Note: the PDK is modified. The flow below ran on IHP SG13G2 with a modified .lib file, in which the cells' delays, pin capacitances and power were randomly rescaled. The results are therefore not those of the original IHP SG13G2. The other PDK files (.lef, .gds, wire RC) are unchanged.

<file path="src/rtl/image_frame_sequencer.sv">
// Frame sequencer: walks an image in raster order, gathers clamped 3x3 windows,
// runs them through image_processor and writes results back. Option: IMAGE_FRAME_SEQUENCER_ZERO_PAD_EN.
module image_frame_sequencer #(
  parameter int DATA_WIDTH = 8,
  parameter int IMG_W      = 64,
  parameter int IMG_H      = 64,
  parameter int ADDR_WIDTH = 12
) (
  input  logic                    clk,
  input  logic                    rst_n,
  input  logic                    start,
  input  logic [1:0]              filter_sel,
  output logic                    busy,
  output logic                    done,
  output logic                    src_rd_en,
  output logic [ADDR_WIDTH-1:0]   src_rd_addr,
  input  logic [DATA_WIDTH-1:0]   src_rd_data,
  output logic                    dst_wr_en,
  output logic [ADDR_WIDTH-1:0]   dst_wr_addr,
  output logic [DATA_WIDTH-1:0]   dst_wr_data,
  output logic [1:0]              proc_config_select,
  output logic [DATA_WIDTH*9-1:0] proc_in_data,
  output logic                    proc_in_valid,
  input  logic                    proc_in_ready,
  input  logic [DATA_WIDTH-1:0]   proc_out_data,
  input  logic                    proc_out_valid,
  output logic                    proc_out_ready,
  output logic [2:0]              o_dbg_state
);
  // Handshakes: a transfer happens on a rising edge where valid & ready are both 1;
  // the sender holds valid and data stable until then.
  localparam int ROW_W = (IMG_H > 1) ? $clog2(IMG_H) : 1;
  localparam int COL_W = (IMG_W > 1) ? $clog2(IMG_W) : 1;

  typedef enum logic [2:0] {
    S_IDLE, S_FETCH, S_SEND, S_WAIT, S_WRITE, S_DONE
  } state_t;

  state_t                  r_state, w_next;
  logic [ROW_W-1:0]        r_row;
  logic [COL_W-1:0]        r_col;
  logic [3:0]              r_fetch_cnt;
  logic [DATA_WIDTH*9-1:0] r_taps;
  logic [DATA_WIDTH-1:0]   r_result;
  logic [1:0]              r_cfg;

  logic                    w_row_lo, w_row_hi, w_col_lo, w_col_hi, w_last;
  logic [1:0]              w_rd_dy, w_rd_dx;
  logic [ROW_W-1:0]        w_rd_row;
  logic [COL_W-1:0]        w_rd_col;
  logic [ADDR_WIDTH-1:0]   w_rd_addr, w_pix_addr;
  logic [DATA_WIDTH-1:0]   w_cap_data;

  // Offset codes: 0 = -1, 1 = 0, 2 = +1; tap k = dy*3 + dx.
  function automatic logic [1:0] tap_dy(input logic [3:0] k);
    case (k)
      4'd0, 4'd1, 4'd2: return 2'd0;
      4'd3, 4'd4, 4'd5: return 2'd1;
      default:          return 2'd2;
    endcase
  endfunction

  function automatic logic [1:0] tap_dx(input logic [3:0] k);
    case (k)
      4'd0, 4'd3, 4'd6: return 2'd0;
      4'd1, 4'd4, 4'd7: return 2'd1;
      default:          return 2'd2;
    endcase
  endfunction

  assign w_row_lo = (r_row == '0);
  assign w_row_hi = (r_row == ROW_W'(IMG_H - 1));
  assign w_col_lo = (r_col == '0);
  assign w_col_hi = (r_col == COL_W'(IMG_W - 1));
  assign w_last   = w_row_hi && w_col_hi;

  always_comb begin
    w_rd_dy  = tap_dy(r_fetch_cnt);
    w_rd_dx  = tap_dx(r_fetch_cnt);
    w_rd_row = r_row;
    w_rd_col = r_col;
    if (w_rd_dy == 2'd0 && !w_row_lo)      w_rd_row = r_row - ROW_W'(1);
    else if (w_rd_dy == 2'd2 && !w_row_hi) w_rd_row = r_row + ROW_W'(1);
    if (w_rd_dx == 2'd0 && !w_col_lo)      w_rd_col = r_col - COL_W'(1);
    else if (w_rd_dx == 2'd2 && !w_col_hi) w_rd_col = r_col + COL_W'(1);
  end

  assign w_rd_addr  = ADDR_WIDTH'(w_rd_row) * ADDR_WIDTH'(IMG_W) + ADDR_WIDTH'(w_rd_col);
  assign w_pix_addr = ADDR_WIDTH'(r_row) * ADDR_WIDTH'(IMG_W) + ADDR_WIDTH'(r_col);

`ifdef IMAGE_FRAME_SEQUENCER_ZERO_PAD_EN
  // Data arriving now belongs to the tap read one cycle earlier.
  logic [3:0] w_cap_k;
  logic [1:0] w_cap_dy, w_cap_dx;
  logic       w_cap_oob;
  assign w_cap_k    = r_fetch_cnt - 4'd1;
  assign w_cap_dy   = tap_dy(w_cap_k);
  assign w_cap_dx   = tap_dx(w_cap_k);
  assign w_cap_oob  = (w_cap_dy == 2'd0 && w_row_lo) || (w_cap_dy == 2'd2 && w_row_hi) ||
                      (w_cap_dx == 2'd0 && w_col_lo) || (w_cap_dx == 2'd2 && w_col_hi);
  assign w_cap_data = w_cap_oob ? '0 : src_rd_data;
`else
  assign w_cap_data = src_rd_data;
`endif

  always_comb begin
    w_next = r_state;
    case (r_state)
      S_IDLE:  if (start) w_next = S_FETCH;
      S_FETCH: if (r_fetch_cnt == 4'd9) w_next = S_SEND;
      S_SEND:  if (proc_in_ready) w_next = S_WAIT;
      S_WAIT:  if (proc_out_valid) w_next = S_WRITE;
      S_WRITE: w_next = w_last ? S_DONE : S_FETCH;
      S_DONE:  w_next = S_IDLE;
      default: w_next = S_IDLE;
    endcase
  end

  always_ff @(posedge clk or negedge rst_n) begin
    if (!rst_n) begin
      r_state     <= S_IDLE;
      r_row       <= '0;
      r_col       <= '0;
      r_fetch_cnt <= '0;
      r_taps      <= '0;
      r_result    <= '0;
      r_cfg       <= '0;
    end else begin
      r_state <= w_next;
      case (r_state)
        S_IDLE: if (start) begin
          r_cfg       <= filter_sel;
          r_row       <= '0;
          r_col       <= '0;
          r_fetch_cnt <= '0;
        end
        S_FETCH: begin
          for (int k = 0; k < 9; k++)
            if (r_fetch_cnt == 4'(k + 1)) r_taps[DATA_WIDTH*k +: DATA_WIDTH] <= w_cap_data;
          r_fetch_cnt <= (r_fetch_cnt == 4'd9) ? 4'd0 : r_fetch_cnt + 4'd1;
        end
        S_WAIT: if (proc_out_valid) r_result <= proc_out_data;
        S_WRITE: if (!w_last) begin
          if (w_col_hi) begin
            r_col <= '0;
            r_row <= r_row + ROW_W'(1);
          end else begin
            r_col <= r_col + COL_W'(1);
          end
        end
        default: ;
      endcase
    end
  end

  assign busy               = (r_state != S_IDLE);
  assign done               = (r_state == S_DONE);
  assign src_rd_en          = (r_state == S_FETCH) && (r_fetch_cnt < 4'd9);
  assign src_rd_addr        = src_rd_en ? w_rd_addr : '0;
  assign dst_wr_en          = (r_state == S_WRITE);
  assign dst_wr_addr        = dst_wr_en ? w_pix_addr : '0;
  assign dst_wr_data        = dst_wr_en ? r_result : '0;
  assign proc_config_select = r_cfg;
  assign proc_in_data       = r_taps;
  assign proc_in_valid      = (r_state == S_SEND);
  assign proc_out_ready     = (r_state == S_WAIT);
  assign o_dbg_state        = r_state;
endmodule
</file>
<file path="config.mk">
export PLATFORM = ihp-sg13g2
export DESIGN_NAME = image_frame_sequencer
export DESIGN_NICKNAME = d
export VERILOG_FILES = /design/src/rtl/image_frame_sequencer.sv
export SDC_FILE = /design/constraint.sdc
export NUM_CORES = 1
export LEC_CHECK = 0
export BUFFER_PORTS_ARGS = -buffer_cell sg13g2_buf_4
export CAP_MARGIN = 20
export CORE_MARGIN = 35
export CORE_UTILIZATION = 30
export CTS_CLUSTER_SIZE = 8
export DETAILED_ROUTE_END_ITERATION = 10
export GPL_TIMING_DRIVEN = 0
export HOLD_SLACK_MARGIN = 0.02
export LIB_FILES = /design/modified/sg13g2_stdcell_typ_1p20V_25C.lib
export SLEW_MARGIN = 5
export SYNTH_ARGS = -nofsm -noshare
export SYNTH_HDL_FRONTEND = slang
export SYNTH_SLANG_ARGS = --single-unit
</file>
<file path="constraint.sdc">
create_clock -name clk -period 2.7 [get_ports clk]
set_input_delay 0.81 -clock clk [delete_from_list [all_inputs] [get_ports clk]]
set_output_delay 0.81 -clock clk [all_outputs]
set_load 0.01 [all_outputs]
</file>
<file path="ihp-sg13g2_excerpts/config.mk">
# From ihp-sg13g2/config.mk (excerpt)
# A value set with ?= is a default, which the design's own settings replace.
export DONT_USE_CELLS += \
sg13g2_lgcp_1 \
sg13g2_sighold \
sg13g2_slgcp_1 \
sg13g2_dfrbp_2
export CORE_MARGIN ?= 17.5
export PLACE_DENSITY ?= 0.65
export MIN_ROUTING_LAYER    ?= Metal2
export MAX_ROUTING_LAYER    ?= Metal5
</file>
<file path="ihp-sg13g2_excerpts/tech.lef">
# From ihp-sg13g2/lef/sg13g2_tech.lef (excerpt)
LAYER Metal1
  TYPE ROUTING ;
  DIRECTION HORIZONTAL ;
  PITCH 0.42 ;
  WIDTH 0.16 ;
END Metal1
LAYER Metal2
  TYPE ROUTING ;
  DIRECTION VERTICAL ;
  PITCH 0.48 ;
  WIDTH 0.20 ;
END Metal2
LAYER Metal3
  TYPE ROUTING ;
  DIRECTION HORIZONTAL ;
  PITCH 0.42 ;
  WIDTH 0.20 ;
END Metal3
LAYER Metal4
  TYPE ROUTING ;
  DIRECTION VERTICAL ;
  PITCH 0.48 ;
  WIDTH 0.20 ;
END Metal4
LAYER Metal5
  TYPE ROUTING ;
  DIRECTION HORIZONTAL ;
  PITCH 0.42 ;
  WIDTH 0.20 ;
END Metal5
# From ihp-sg13g2/lef/sg13g2_stdcell.lef (excerpt)
SITE CoreSite
  CLASS CORE ;
  SIZE 0.48 BY 3.78 ;
END CoreSite
</file>
<file path="ihp-sg13g2_excerpts/setRC.tcl">
# From ihp-sg13g2/setRC.tcl (excerpt)
# kohm/um and pF/um, for estimates until the routed wires are extracted.
set_layer_rc -layer Metal2 -resistance 2.53519E-03 -capacitance 1.69121E-04
set_layer_rc -layer Metal3 -resistance 1.54329E-03 -capacitance 1.82832E-04
set_layer_rc -layer Metal4 -resistance 6.31424E-04 -capacitance 1.66454E-04
set_layer_rc -layer Metal5 -resistance 6.84051E-04 -capacitance 8.57431E-05
set_wire_rc -signal -resistance 2.07259E-03 -capacitance 1.73072E-04
set_wire_rc -clock -resistance 2.48603E-03 -capacitance 1.44812E-04
</file>
<file path="ihp-sg13g2_excerpts/modified/cells.lib">
/* modified .lib: these are not the original PDK's values */
/* An excerpt, not the whole library; the values are the modified ones that the flow read. It holds,
   for a selection of cell families, the type with the most instances after synthesis of the first
   run. Some cells of the worst setup path after layout of the first run are included. Some of that
   path's arcs have their delay table, with only the index points near the path's slews and loads.
   The other tables are samples, cut to their first index points. Everything else is left out. */
/* /design/modified/sg13g2_stdcell_typ_1p20V_25C.lib (modified) */
library (sg13g2_stdcell_typ_1p20V_25C) {
  delay_model : table_lookup;
  capacitive_load_unit (1,pf);
  leakage_power_unit : "1pW";
  time_unit : "1ns";
  voltage_unit : "1V";
  nom_voltage : 1.2;
  power_lut_template (POWER_7x7ds1) {
    variable_1 : input_transition_time;
    variable_2 : total_output_net_capacitance;
  }
  lu_table_template (TIMING_DELAY_7x7ds1) {
    variable_1 : input_net_transition;
    variable_2 : total_output_net_capacitance;
  }
  power_lut_template (passive_POWER_7x1ds1) {
    variable_1 : input_transition_time;
  }
  cell (sg13g2_a21oi_1) {
    area : 9.072;
    cell_leakage_power : 42.3565;
    pin (Y) {
      direction : "output";
      function : "!((A1*A2)+B1)";
      max_capacitance : 0.3;
      timing () {
        related_pin : "A1";
        timing_sense : negative_unate;
        timing_type : combinational;
        cell_rise (TIMING_DELAY_7x7ds1) {
          index_1 ("0.0186, 0.0966, 0.174");
          index_2 ("0.001, 0.0234, 0.039");
          values ( \
            "0.0511321, 0.194786, 0.292922", \
            "0.0791861, 0.230167, 0.328765", \
            "0.0945429, 0.259913, 0.359765" \
          );
        }
      }
    }
    pin (A1) {
      direction : "input";
      capacitance : 0.00427977;
    }
    pin (A2) {
      direction : "input";
      capacitance : 0.00433028;
    }
    pin (B1) {
      direction : "input";
      capacitance : 0.00408717;
    }
  }
  cell (sg13g2_and2_1) {
    area : 9.072;
    cell_leakage_power : 53.6679;
    pin (X) {
      direction : "output";
      function : "(A*B)";
      max_capacitance : 0.3;
      internal_power () {
        related_pin : "B";
        rise_power (POWER_7x7ds1) {
          index_1 ("0.0186, 0.0966, 0.174");
          index_2 ("0.001, 0.0234, 0.039");
          values ( \
            "0.00595971, 0.00626666, 0.00626845", \
            "0.00577168, 0.00604646, 0.00611993", \
            "0.00573743, 0.00596648, 0.005993" \
          );
        }
      }
    }
    pin (A) {
      direction : "input";
      capacitance : 0.0031782;
    }
    pin (B) {
      direction : "input";
      capacitance : 0.00317015;
    }
  }
  cell (sg13g2_and3_1) {
    area : 12.7008;
    pin (X) {
      direction : "output";
      function : "(A*B*C)";
      max_capacitance : 0.3;
      timing () {
        related_pin : "A";
        timing_sense : positive_unate;
        timing_type : combinational;
        cell_rise (TIMING_DELAY_7x7ds1) {
          index_1 ("0.174, 0.3294");
          index_2 ("0.001, 0.0234");
          values ( \
            "0.179613, 0.275902", \
            "0.221283, 0.320445" \
          );
        }
      }
    }
    pin (A) {
      direction : "input";
      capacitance : 0.00316965;
    }
    pin (B) {
      direction : "input";
      capacitance : 0.00314301;
    }
    pin (C) {
      direction : "input";
      capacitance : 0.0031531;
    }
  }
  cell (sg13g2_buf_1) {
    area : 7.2576;
    cell_leakage_power : 41.9205;
    pin (X) {
      direction : "output";
      function : "A";
      max_capacitance : 0.3;
    }
    pin (A) {
      direction : "input";
      capacitance : 0.00228602;
    }
  }
  cell (sg13g2_buf_8) {
    area : 23.5872;
    pin (X) {
      direction : "output";
      function : "A";
      max_capacitance : 2.4;
      timing () {
        related_pin : "A";
        timing_sense : positive_unate;
        timing_type : combinational;
        cell_rise (TIMING_DELAY_7x7ds1) {
          index_1 ("0.0186, 0.0966");
          index_2 ("0.001, 0.1872, 0.312");
          values ( \
            "0.0832469, 0.191779, 0.257141", \
            "0.139581, 0.249866, 0.315005" \
          );
        }
      }
    }
    pin (A) {
      direction : "input";
      capacitance : 0.00865144;
    }
  }
  cell (sg13g2_dfrbpq_1) {
    area : 48.9888;
    cell_leakage_power : 285.889;
    pin (Q) {
      direction : "output";
      function : "IQ";
      max_capacitance : 0.3;
      timing () {
        related_pin : "CLK";
        timing_sense : non_unate;
        timing_type : rising_edge;
        cell_fall (TIMING_DELAY_7x7ds1) {
          index_1 ("0.0186, 0.0966");
          index_2 ("0.001, 0.0234, 0.039");
          values ( \
            "0.288513, 0.391051, 0.455777", \
            "0.358842, 0.461615, 0.526598" \
          );
        }
      }
    }
    pin (CLK) {
      direction : "input";
      capacitance : 0.00310204;
      internal_power () {
        rise_power (passive_POWER_7x1ds1) {
          index_1 ("0.0186, 0.0966, 0.174");
          values ( \
            "0.00695948, 0.00671611, 0.00673275" \
          );
        }
      }
    }
    pin (D) {
      direction : "input";
      capacitance : 0.00158997;
    }
    pin (RESET_B) {
      direction : "input";
      capacitance : 0.00569706;
    }
    ff (IQ,IQN) {
      clear : "RESET_B'";
      clocked_on : "CLK";
      next_state : "D";
    }
  }
  cell (sg13g2_inv_1) {
    area : 5.4432;
    cell_leakage_power : 25.2013;
    pin (Y) {
      direction : "output";
      function : "!(A)";
      max_capacitance : 0.3;
      timing () {
        related_pin : "A";
        timing_sense : negative_unate;
        timing_type : combinational;
        cell_rise (TIMING_DELAY_7x7ds1) {
          index_1 ("0.0186, 0.0966, 0.174");
          index_2 ("0.001, 0.0234, 0.039");
          values ( \
            "0.0345487, 0.142627, 0.21527", \
            "0.0669201, 0.213997, 0.289535", \
            "0.0830916, 0.27053, 0.354878" \
          );
        }
      }
    }
    pin (A) {
      direction : "input";
      capacitance : 0.00358431;
    }
  }
  cell (sg13g2_mux2_1) {
    area : 18.144;
    cell_leakage_power : 184.754;
    pin (X) {
      direction : "output";
      function : "(!S*A0)+(S*A1)";
      max_capacitance : 0.3;
      timing () {
        related_pin : "A0";
        timing_sense : positive_unate;
        timing_type : combinational;
        cell_rise (TIMING_DELAY_7x7ds1) {
          index_1 ("0.0186, 0.0966");
          index_2 ("0.001, 0.0234");
          values ( \
            "0.0762072, 0.144328", \
            "0.110464, 0.178905" \
          );
        }
      }
      internal_power () {
        related_pin : "S";
        rise_power (POWER_7x7ds1) {
          index_1 ("0.0186, 0.0966");
          index_2 ("0.001, 0.0234, 0.039");
          values ( \
            "0.00943984, 0.00983566, 0.00986426", \
            "0.00934485, 0.0097206, 0.00978134" \
          );
        }
      }
    }
    pin (A0) {
      direction : "input";
      capacitance : 0.00336447;
    }
    pin (A1) {
      direction : "input";
      capacitance : 0.00349038;
    }
    pin (S) {
      direction : "input";
      capacitance : 0.00611088;
    }
  }
  cell (sg13g2_nand2_1) {
    area : 7.2576;
    cell_leakage_power : 32.4982;
    pin (Y) {
      direction : "output";
      function : "!(A*B)";
      max_capacitance : 0.3;
      timing () {
        related_pin : "A";
        timing_sense : negative_unate;
        timing_type : combinational;
        cell_rise (TIMING_DELAY_7x7ds1) {
          index_1 ("0.0186, 0.0966");
          index_2 ("0.001, 0.0234");
          values ( \
            "0.0274888, 0.105101", \
            "0.0528838, 0.156711" \
          );
        }
      }
    }
    pin (A) {
      direction : "input";
      capacitance : 0.00435775;
    }
    pin (B) {
      direction : "input";
      capacitance : 0.00449696;
    }
  }
  cell (sg13g2_nor2_1) {
    area : 7.2576;
    cell_leakage_power : 53.071;
    pin (Y) {
      direction : "output";
      function : "!(A+B)";
      max_capacitance : 0.3;
    }
    pin (A) {
      direction : "input";
      capacitance : 0.00456102;
    }
    pin (B) {
      direction : "input";
      capacitance : 0.00437859;
    }
  }
  cell (sg13g2_nor3_2) {
    area : 16.3296;
    pin (Y) {
      direction : "output";
      function : "!(A+B+C)";
      max_capacitance : 0.6;
      timing () {
        related_pin : "A";
        timing_sense : negative_unate;
        timing_type : combinational;
        cell_rise (TIMING_DELAY_7x7ds1) {
          index_1 ("0.0186, 0.0966, 0.174");
          index_2 ("0.001, 0.0468");
          values ( \
            "0.112411, 0.441966", \
            "0.152774, 0.486012", \
            "0.176738, 0.521009" \
          );
        }
        cell_fall (TIMING_DELAY_7x7ds1) {
          index_1 ("0.174, 0.3294");
          index_2 ("0.001, 0.0468");
          values ( \
            "0.119712, 0.26552", \
            "0.159057, 0.355551" \
          );
        }
      }
    }
    pin (A) {
      direction : "input";
      capacitance : 0.00863954;
    }
    pin (B) {
      direction : "input";
      capacitance : 0.0086277;
    }
    pin (C) {
      direction : "input";
      capacitance : 0.00835777;
    }
  }
  cell (sg13g2_o21ai_1) {
    area : 9.072;
    cell_leakage_power : 92.4472;
    pin (Y) {
      direction : "output";
      function : "!((A1+A2)*B1)";
      max_capacitance : 0.3;
      timing () {
        related_pin : "A2";
        timing_sense : negative_unate;
        timing_type : combinational;
        cell_rise (TIMING_DELAY_7x7ds1) {
          index_1 ("0.0186, 0.0966, 0.174");
          index_2 ("0.001, 0.0234");
          values ( \
            "0.0906499, 0.335364", \
            "0.136241, 0.390588", \
            "0.16824, 0.444532" \
          );
        }
      }
    }
    pin (A1) {
      direction : "input";
      capacitance : 0.00482132;
    }
    pin (A2) {
      direction : "input";
      capacitance : 0.00477706;
    }
    pin (B1) {
      direction : "input";
      capacitance : 0.00458977;
    }
  }
  cell (sg13g2_or4_1) {
    area : 14.5152;
    cell_leakage_power : 49.6436;
    pin (X) {
      direction : "output";
      function : "(A+B+C+D)";
      max_capacitance : 0.3;
      timing () {
        related_pin : "A";
        timing_sense : positive_unate;
        timing_type : combinational;
        cell_fall (TIMING_DELAY_7x7ds1) {
          index_1 ("0.0186, 0.0966, 0.174");
          index_2 ("0.001, 0.0234, 0.039");
          values ( \
            "0.275761, 0.404472, 0.465245", \
            "0.314515, 0.443195, 0.505032", \
            "0.342471, 0.472077, 0.533393" \
          );
        }
      }
    }
    pin (A) {
      direction : "input";
      capacitance : 0.00339008;
    }
    pin (B) {
      direction : "input";
      capacitance : 0.00327127;
    }
    pin (C) {
      direction : "input";
      capacitance : 0.00322835;
    }
    pin (D) {
      direction : "input";
      capacitance : 0.0031208;
    }
  }
  cell (sg13g2_xor2_1) {
    area : 14.5152;
    cell_leakage_power : 85.0158;
    pin (X) {
      direction : "output";
      function : "(A^B)";
      max_capacitance : 0.3;
      timing () {
        related_pin : "A";
        timing_sense : non_unate;
        timing_type : combinational;
        cell_rise (TIMING_DELAY_7x7ds1) {
          index_1 ("0.0186, 0.0966, 0.174");
          index_2 ("0.001, 0.0234");
          values ( \
            "0.0898511, 0.291721", \
            "0.13363, 0.342364", \
            "0.16042, 0.384994" \
          );
        }
      }
    }
    pin (A) {
      direction : "input";
      capacitance : 0.00764121;
    }
    pin (B) {
      direction : "input";
      capacitance : 0.00683036;
    }
  }
}
</file>
Results with the modified .lib:
The excerpt's cells in the synthesized netlist of the first run
Instances and area
  dfrbpq_1: count 101, area 4947.9 um2
  mux2_1: count 89, area 1614.8 um2
  nor2_1: count 32, area 232.2 um2
  and2_1: count 27, area 244.9 um2
  o21ai_1: count 25, area 226.8 um2
  a21oi_1: count 21, area 190.5 um2
  buf_1: count 18, area 130.6 um2
  nand2_1: count 17, area 123.4 um2
  inv_1: count 10, area 54.4 um2
  xor2_1: count 4, area 58.1 um2
  nor3_2: count 3, area 49.0 um2
  or4_1: count 3, area 43.5 um2
  buf_8: count 2, area 47.2 um2
  and3_1: count 2, area 25.4 um2
  types not in the excerpt (26): count 102, area 1168.2 um2
  total: count 456, area 9157.0 um2

Cell delays on the worst setup path of the routed design of the first run
With extracted wires. A load is pins plus wire; the timer also models wire resistance, so a delay can differ from the table's value at that load.
Start of the path
  path kind: reg2out
  launch clock arrival: 0.4666 ns
Arcs
  dfrbpq_1: pins CLK->Q, edges rise->fall, input wire delay 0.0000 ns, input transition 0.0537 ns, load capacitance 0.0085 pF, cell delay 0.3546 ns
  buf_2: pins A->X, edges fall->fall, input wire delay 0.0001 ns, input transition 0.0655 ns, load capacitance 0.0145 pF, cell delay 0.1508 ns
  or4_1: pins A->X, edges fall->fall, input wire delay 0.0002 ns, input transition 0.0528 ns, load capacitance 0.0219 pF, cell delay 0.4124 ns
  nor3_2: pins A->Y, edges fall->rise, input wire delay 0.0005 ns, input transition 0.1614 ns, load capacitance 0.0169 pF, cell delay 0.2915 ns
  nor3_2: pins A->Y, edges rise->fall, input wire delay 0.0002 ns, input transition 0.2467 ns, load capacitance 0.0172 pF, cell delay 0.1978 ns
  o21ai_1: pins A2->Y, edges fall->rise, input wire delay 0.0003 ns, input transition 0.1300 ns, load capacitance 0.0069 pF, cell delay 0.2200 ns
  and3_1: pins A->X, edges rise->rise, input wire delay 0.0001 ns, input transition 0.1777 ns, load capacitance 0.0123 pF, cell delay 0.2292 ns
  buf_8: pins A->X, edges rise->rise, input wire delay 0.0002 ns, input transition 0.0853 ns, load capacitance 0.0181 pF, cell delay 0.1415 ns
End of the path
  arrival: 2.4664 ns
  data required time: 1.8900 ns
  slack: -0.5764 ns

Results with the modified .lib:
==> metrics.txt, run 1 <==
Worst Setup SP=r_col[0]; register bit total from synthesis=101; dominant synthesized flop cell=dfrbpq_1; first-pass iteration count of the detailed router=7; HP Class=register to register; Slew @ Worst Pin=~0.8 ns; worst r2r src=o_dbg_state[1]; clock sink total=101; failing checks=max-fanout violations, negative setup slack; Ant. Diodes=0; Die Height=245 um; Placer Congestion=0.574; Worst Path Required=1.89 ns; final worst path period share=121%; Port Buf Inserts=129; Fin Clk Skew=0.0116 ns; Tapcells=0; Peak VDD IR=7240 uV; vias per cell=around 5.9; CP Data Arrival Time=approximately 2.5 ns; top-area cell type share of the netlist area=54.0%; setup violators final=34; Reg clk slew, reported paths=0.05 ns; status=finished with violations; Layout area overhead=53.8%; vias post-DR=4413; Post-CTS Hold Fix Bufs=0; area of placed instances=between 10000 and 15000 sq um; DP HPWL=19.8 mm; min Tclk post-route=3.28 ns; Startpoint Class=register; Synth Cell Area=~9200 sq um; Power Total=0.00615 W; unrepaired setup endpoints after global routing=true; Final WS setup=-0.576 ns; final net count=around 760; CTS Root Buffer Type=buf_8; Slew Limit Fails=0; CP Max Fanout=3; Final TNS setup=-8.85 ns; R2R Setup Slk=-0.05 ns; H-tree Lvls=4; Synth Area per Inst=20.1 sq um; non-filler cells, final=743; Worst-Skew Late Latency=0.47 ns; Residual DRC=0; cell taking the most area after synthesis=dfrbpq_1; Hold Fails Final Rpt=0; antenna viol nets, final=0; Pleak=~530 nW; FP Rows=45; GRT overflow=0; syn_nets=around 480; total wire length=27.1 mm; initial core utilization=30.9%; worst reg-to-reg path cell count=16; sequential area share after synthesis=54.0%; vias in the first global route=between 4k and 5k; buffer levels on the longest clock path=2; Netlist cell types=40; initial antenna violation count=0; Crit Reg-Reg Endpoint=r_row[3]; TritonCTS Buffers=17; die width=245 um; Cells after DPL=630; largest net degree at the start of global routing=17; Max Cap Viol=0; GRT Overall Usage=under 10%; CTS tree=done; Routed WL per cell=between 30 and 40 um; yosys warns=1; fin area=14100 sq um; core area=between 20000 and 30000 sq um; first-pass GRT wire length=38.8 mm; I/O pin total=138; pwr dens=436 nW/um^2; max-fanout violation count=1; Mapped Cells=~460; share of cells above drive strength 1=a little over a third; full die area=59900 sq um; Achievable Freq=just over 300 MHz; Worst setup endpoint=src_rd_addr[0]; top cells by area, synth=dfrbpq_1 (54%), mux2_1 (18%), and2_1 (2.7%); CP Capture Type=output port; Rel. slew slack=68.1%; Initial DRC Count=roughly 180; WS Path Type=register to output port
-- where the power goes --
group / switching [W] / internal (W)
Clock: 0.000495 / 0.000779
Sequential: 0.000258 / 0.00181
Combinational: 0.00127 / 0.00153
-- Yosys cell counts, drive strengths merged (4+ instances only) --
cell    instances
dfrbpq        101
mux2           89
buf            41
nor2           38
and2           28
o21ai          25
a21oi          21
nand2          19
nor3           14
inv            12
nand2b         10
nand3          10
nor2b           8
a22oi           6
nor4            5
a21o            4
or2             4
xor2            4
-- sequential cells by signal, summed over array words and instances, names as in the netlist --
signal,count
proc_in_data,72
r_result,8
r_col,6
r_row,6
r_fetch_cnt,4
o_dbg_state,3
proc_config_select,2
-- layout make-up --
| type | count | area (sq um) |
|---|---|---|
| plain buffers | 29 | 470 |
| repair buffers | 271 | 3910 |
| inverters | 12 | 105 |
| fillers | 1631 | 15600 |
| clock inverters | 11 | 59.9 |
| flip-flops and latches | 101 | 4960 |
| clock buffers | 17 | 749 |
| multi-input cells | 302 | 3820 |
-- logic make-up (layout without fill, tap and decap cells) --
family                 Yosys count  count (layout)  synth area share [%]
AO/OA/AOI/OAI                   58              58                  6.14
multiplexers                    89              89                  17.6
buffers and inverters           53             340                  5.98
flip-flops                     101             101                  54.0
AND/OR/NAND/NOR                150             150                  15.4
XOR/XNOR                         5               5                 0.793
-- worst min path at each step --
stage	endpoint	start	slack, ns	depth (start not counted)
6_report	r_result[3]	r_result[3]	0.53	1
5_1_grt	proc_in_data[50]	proc_in_data[50]	0.55	1
4_1_cts	r_result[7]	r_result[7]	0.53	1
3_5_place_dp	r_result[3]	r_result[3]	0.50	1
3_3_place_gp	r_result[0]	r_result[0]	0.50	1
2_1_floorplan	r_result[0]	r_result[0]	0.48	1
-- layout by cell type (no fill, tap or decap), types with 7 or more instances in the layout --
master / netlist / layout
buf_4: 5 / 105
nor3_1: 11 / 7
nor2_2: 6 / 19
and2_2: 1 / 8
dfrbpq_1: 101 / 93
buf_1: 18 / 116
mux2_1: 89 / 88
a21oi_1: 21 / 15
nor2_1: 32 / 19
buf_8: 2 / 53
buf_16: 2 / 31
and2_1: 27 / 20
nand2b_1: 8 / 8
nand3_1: 10 / 10
o21ai_1: 25 / 25
nor3_2: 3 / 7
buf_2: 14 / 12
nand2_1: 17 / 16
nor2b_1: 7 / 7
inv_1: 10 / 19
dfrbpq_2: 0 / 8
-- per-layer routing --
metal / share of wire, % / track usage, % / wire [um] / vias up
Metal4: 2.3 / 0.0583 / 619 / 2
Metal2: 51 / 14.3 / 13700 / 2089
Metal3: 47 / 9.79 / 12700 / 104
Metal5: 0.011 / 0 / 3 / -
Metal1: - / - / - / 2218
-- critical path: stages (launching register included) --
cell and delay [ns]:
dfrbpq_1 0.35, buf_2 0.15, or4_1 0.41, nor3_2 0.29, nor3_2 0.20, o21ai_1 0.22
and3_1 0.23, buf_8 0.14
-- through the flow --
step | hold slack (ns) | setup slack, ns | utilization, %
final | 0.528 | -0.576 | 47.5
after global placement | 0.499 | -0.334 | 37.2
after CTS | 0.533 | -0.523 | 46.6
after floorplan | 0.484 | 0.0700 | -
after detailed placement | 0.502 | -1.28 | 38.3
after global routing | 0.547 | -0.666 | 47.5
-- what timing repair did --
action | 4_1_cts | 5_1_grt
setup buffers | 96 | 31
endpoints found under the hold margin | 0 | 0
resized for setup | 140 | 61
pin swaps | 34 | 32
setup endpoints to repair | 89 | 63
Note: power is estimated with default switching activity, not from simulation.
==> run 2, diff against run 1 <==
- CORE_ASPECT_RATIO: unset -> 0.75
- HOLD_SLACK_MARGIN: 0.02 -> 0.12
- MAX_ROUTING_LAYER: unset -> Metal4
Results with the modified .lib:
==> run 2 against run 1 <==
  * The flow still finishes with violations (max-fanout violations, negative setup slack)
  * Total power rose by 2.3%
  * Final cell count fell by 0.40%
  * First-iteration DRC count rose by 28%
  * Largest power group unchanged
==> metrics.txt, run 2 (synthesis gave the netlist of run 1 again) <==
largest stage delay on the critical path=0.34 ns; DP HPWL=20.5 mm; CP Capture Type=output port; initial antenna violation count=0; buffer levels on the longest clock path=2; Metal3 GRT Util=10.0%; number of flip-flops in the largest register=just over 70; Peak VDD IR=6330 uV; first-pass iteration count of the detailed router=4; Placer Congestion=0.677; Fin Clk Skew=0.0157 ns; Routed WL per cell=38.2 um; H-tree Lvls=4; Power Total=~0.0063 W; Max Cap Viol=0; Metal2 Use GR=14.7%; final net count=between 700 and 800; CTS Root Buffer Type=buf_8; setup violators final=35; TritonCTS Buffers=17; Worst-Skew Late Latency=0.48 ns; Pleak=530 nW; Reg clk slew, reported paths=0.05 ns; I/O pin total=138; Final WS setup=-0.547 ns; most common cell after layout, fill and taps aside=buf_4; min-delay src=proc_in_data[40]; Metal4 wire len=994 um; most frequent cells in the layout=buf_4 (109), buf_1 (103), dfrbpq_1 (89); worst path cell trace=buf_2 -> buf_8 -> or4_1 -> nor3_2 -> nor3_2 -> o21ai_1 -> and3_1 -> buf_8; Startpoint Class=register; min Tclk post-route=~3.2 ns; hold_ws=0.528 ns; fin area=approximately 14000 sq um; total wire length=28.3 mm; WL Metal2=14.7 mm; worst r2r src=o_dbg_state[1]; vias per cell=6.13; family with the most delay on the worst path=simple AND/OR/NAND/NOR gates; GRT Overall Usage=8.39%; vias in the first global route=4804; CP bufs+invs=3; Residual DRC=0; Worst Path Required=1.89 ns; CTS tree=done; failing checks=max-fanout violations, negative setup slack; status=finished with violations; share of cells above drive strength 1=around 38%; first-pass GRT wire length=40.1 mm; CP Max Fanout=3; Hold Fails Final Rpt=0; Slew @ Worst Pin=0.565 ns; Tapcells=0; Initial DRC Count=between 200 and 250; final worst path period share=120%; Slew Limit Fails=0; initial core utilization=about 30%; core area=29700 sq um; # fillers=roughly 1.6k; Achievable Freq=approximately 310 MHz; clock sink total=101; Reg area=between 4000 and 5000 sq um; crit path max-delay cell type=dfrbpq_1; area of the multi-input gates=3810 sq um; antenna viol nets, final=0; max-fanout violation count=1; Port Buf Inserts=129; Die Height=between 200 and 250 um; die width=~270 um; Ant. Diodes=0; HP Class=register to register; CP Data Arrival Time=2.44 ns; FP Rows=39; unrepaired setup endpoints after global routing=true; Rel. slew slack=77.5%; GRT busiest layer=Metal2; Layout area overhead=55.1%; largest net degree at the start of global routing=17; vias post-DR=4536; post-layout util=47.8%; WL Metal3=12.6 mm; area of placed instances=11400 sq um; global routing usage on Metal4=less than 1%; pwr dens=443 nW/um^2; GRT overflow=0; WS Path Type=register to output port; full die area=60100 sq um; Worst Setup SP=r_col[0]
run 2: per-stage QoR:
step	setup TNS [ns]	worst slack, ns	instances
floorplan	0	0.0700	456
global placement	-4.76	-0.328	585
detailed placement	-53.32	-1.18	631
CTS	-11.10	-0.535	719
global route	-18.19	-0.663	740
finish	-13.03	-0.547	740
run 2: final cells by class:
cell class                 count  share of cell area [%]
clock inverter                11                   0.422
inverter                      12                   0.728
sequential                   101                    35.0
multi-input combinational    302                    26.8
buffer                        32                    4.45
timing repair buffer         265                    27.3
clock buffer                  17                    5.28
run 2: path summary, 6_finish.rpt:
| kind | to | slack (ns) | cells after the start |
|---|---|---|---|
| setup / recovery | src_rd_addr[0] | -0.55 | 8 |
| hold / removal | proc_in_data[40] | 0.53 | 1 |
| setup reg to reg | r_row[3] | -0.06 | 16 |
| hold reg to reg | proc_in_data[40] | 0.53 | 1 |
| max in group asynchronous | proc_in_data[65] | 0.55 | 4 |
| min in group asynchronous | r_row[5] | 0.98 | 2 |
run 2: power breakdown:
group	switching, W	total, W	internal, W
Combinational	0.00133	0.00295	0.00162
Clock	0.000495	0.00128	0.000779
Sequential	0.000248	0.00206	0.00181
Total	0.00208	0.00629	0.00421
run 2: repair_timing:
action | CTS | global route
setup endpoints to repair | 94 | 72
resized for setup | 144 | 60
hold buffers | 0 | 0
endpoints found under the hold margin | 0 | 0
pin swaps | 38 | 30
setup buffers | 72 | 41
run 2: routing by layer:
layer / up-vias / share of wire, %
Metal1: 2214 / -
Metal2: 2159 / 52
Metal3: 163 / 45
Metal4: 0 / 3.5
Metal5: - / 0
==> run 3, diff against run 2 <==
- GPL_TIMING_DRIVEN: 0 -> unset
Results with the modified .lib:
==> run 3 against run 2 <==
  * The run still ends with max-fanout violations, negative setup slack unresolved
  * Largest power group unchanged
  * Register-to-register slack gained 0.36 ns
  * Non-clock buffer count is 40 lower
  * Global-route usage shrank 1.2 points
  * Total power is 10% lower
  * Hold slack about the same
  * Critical path type unchanged
  * Via count shrank 9.5%
  * Clock-buffer cell count did not move
==> metrics.txt, run 3 (synthesis gave the netlist of run 1 again) <==
max-fanout violation count=1; CTS tree=done; Rel. slew slack=84.5%; WS Path Type=register to output port; HP Class=register to register; min Tclk post-route=just over 3 ns; TritonCTS Buffers=17; share of cells above drive strength 1=35.4%; Port Buf Inserts=137; Initial DRC Count=~250; Reg clk slew, reported paths=0.05 ns; CP Max Fanout=8; Slew Limit Fails=0; final worst path period share=115%; GRT overflow=0; Routed WL per cell=34.7 um; buffer levels on the longest clock path=2; DP HPWL=about 20 mm; final net count=714; core area=29700 sq um; Layout area overhead=40.6%; first-pass GRT wire length=approximately 35 mm; Peak VDD IR=7440 uV; Die Height=roughly 220 um; vias per cell=5.87; CTS Root Buffer Type=buf_8; Worst Path Required=1.89 ns; post-layout util=43.3%; Max Cap Viol=0; CP Data Arrival Time=2.30 ns; area of placed instances=11400 sq um; Worst-Skew Late Latency=approximately 0.48 ns; vias in the first global route=4461; unrepaired setup endpoints after global routing=true; failing checks=max-fanout violations, negative setup slack; status=finished with violations; # fillers=1744; FP Rows=39; vias post-DR=approximately 4.1k; total wire length=between 20 and 25 mm; Pleak=around 550 nW; Post-CTS Hold Fix Bufs=0; clock sink total=101; hold_ws=approximately 0.53 ns; most frequent cells in the layout=buf_4 (120), dfrbpq_1 (94), mux2_1 (88); I/O pin total=approximately 140; Fin Clk Skew=0.0121 ns; antenna viol nets, final=0; Tapcells=0; Final WS setup=-0.407 ns; pwr dens=438 nW/um^2; Slew @ Worst Pin=0.388 ns; CP Capture Type=output port; Residual DRC=0; H-tree Lvls=4; Ant. Diodes=0; first-pass iteration count of the detailed router=4; Startpoint Class=register; initial core utilization=30.8%; Achievable Freq=322 MHz; Placer Congestion=0.675; largest net degree at the start of global routing=17; number of flip-flops in the largest register=72; initial antenna violation count=0; most common cell after layout, fill and taps aside=buf_4; GRT Overall Usage=7.20%; die width=approximately 270 um; full die area=60100 sq um; fin area=12900 sq um; Hold Fails Final Rpt=0; setup violators final=25
-- run 3: changes by cell type in the layout (fill, tap and decap cells not counted), moves of 3 or more --
cell / change
dfrbpq_2: -5
nor2_1: +8
buf_16: -18
buf_4: +11
dfrbpq_1: +5
a21oi_1: +3
buf_8: -24
nor2_2: -8
a21oi_2: -3
buf_1: -23
buf_2: +14
-- run 3: worst max-delay path, stage by stage (launching register included) --
cell and delay [ns]:
dfrbpq_2 0.46, buf_1 0.18, nand2b_1 0.11, a22oi_1 0.30, and2_2 0.25, buf_1 0.12
nand2_1 0.11, a21oi_2 0.15, buf_8 0.16
-- run 3: final timing paths --
path	slack, ns	start	to	cells past startpoint
worst max-delay path	-0.41	r_fetch_cnt[2]	src_rd_addr[5]	8
worst min-delay path	0.53	proc_in_data[10]	proc_in_data[10]	1
worst max register to register	0.30	o_dbg_state[0]	proc_in_data[61]	7
worst min register to register	0.53	proc_in_data[10]	proc_in_data[10]	1
max in group asynchronous	1.11	rst_n	proc_in_data[50]	4
min in group asynchronous	0.87	rst_n	proc_in_data[42]	2
-- run 3: metrics by stage --
stage          TNS (ns)  worst slack [ns]  power (W)  std cells
2_1_floorplan         0            0.0700    0.00323        456
3_3_place_gp   -0.00706          -0.00706    0.00424        645
3_5_place_dp    -0.0673           -0.0673    0.00429        645
4_1_cts           -4.19            -0.346    0.00567        691
5_1_grt           -7.94            -0.561    0.00598        700
6_report          -4.04            -0.407    0.00564        700
-- run 3: routing by layer --
layer	global-route usage, %	wire (um)
Metal2	12.0	12600
Metal3	9.12	11500
Metal4	0	212
Metal5	-	0
-- run 3: area by class of cell --
type,instances,area (sq um),share of cell area (%)
Clock inverter,11,59.9,0.465
Timing Repair Buffer,257,3250,25.2
Sequential cell,101,4960,38.5
Clock buffer,17,749,5.82
Inverter,12,90.7,0.705
Multi-Input combinational cell,302,3770,29.3
-- run 3: power breakdown --
part           switching, W  internal (W)  total, W
clock              0.000478      0.000779   0.00126
sequential         0.000277       0.00181   0.00209
combinational       0.00110       0.00119   0.00230
-- run 3: what timing repair did --
item / CTS / global route
resized for setup: 49 / 40
pin swaps: 12 / 12
hold endpoints to repair: 0 / 0
setup buffers: 19 / 10
setup endpoints to repair: 36 / 32
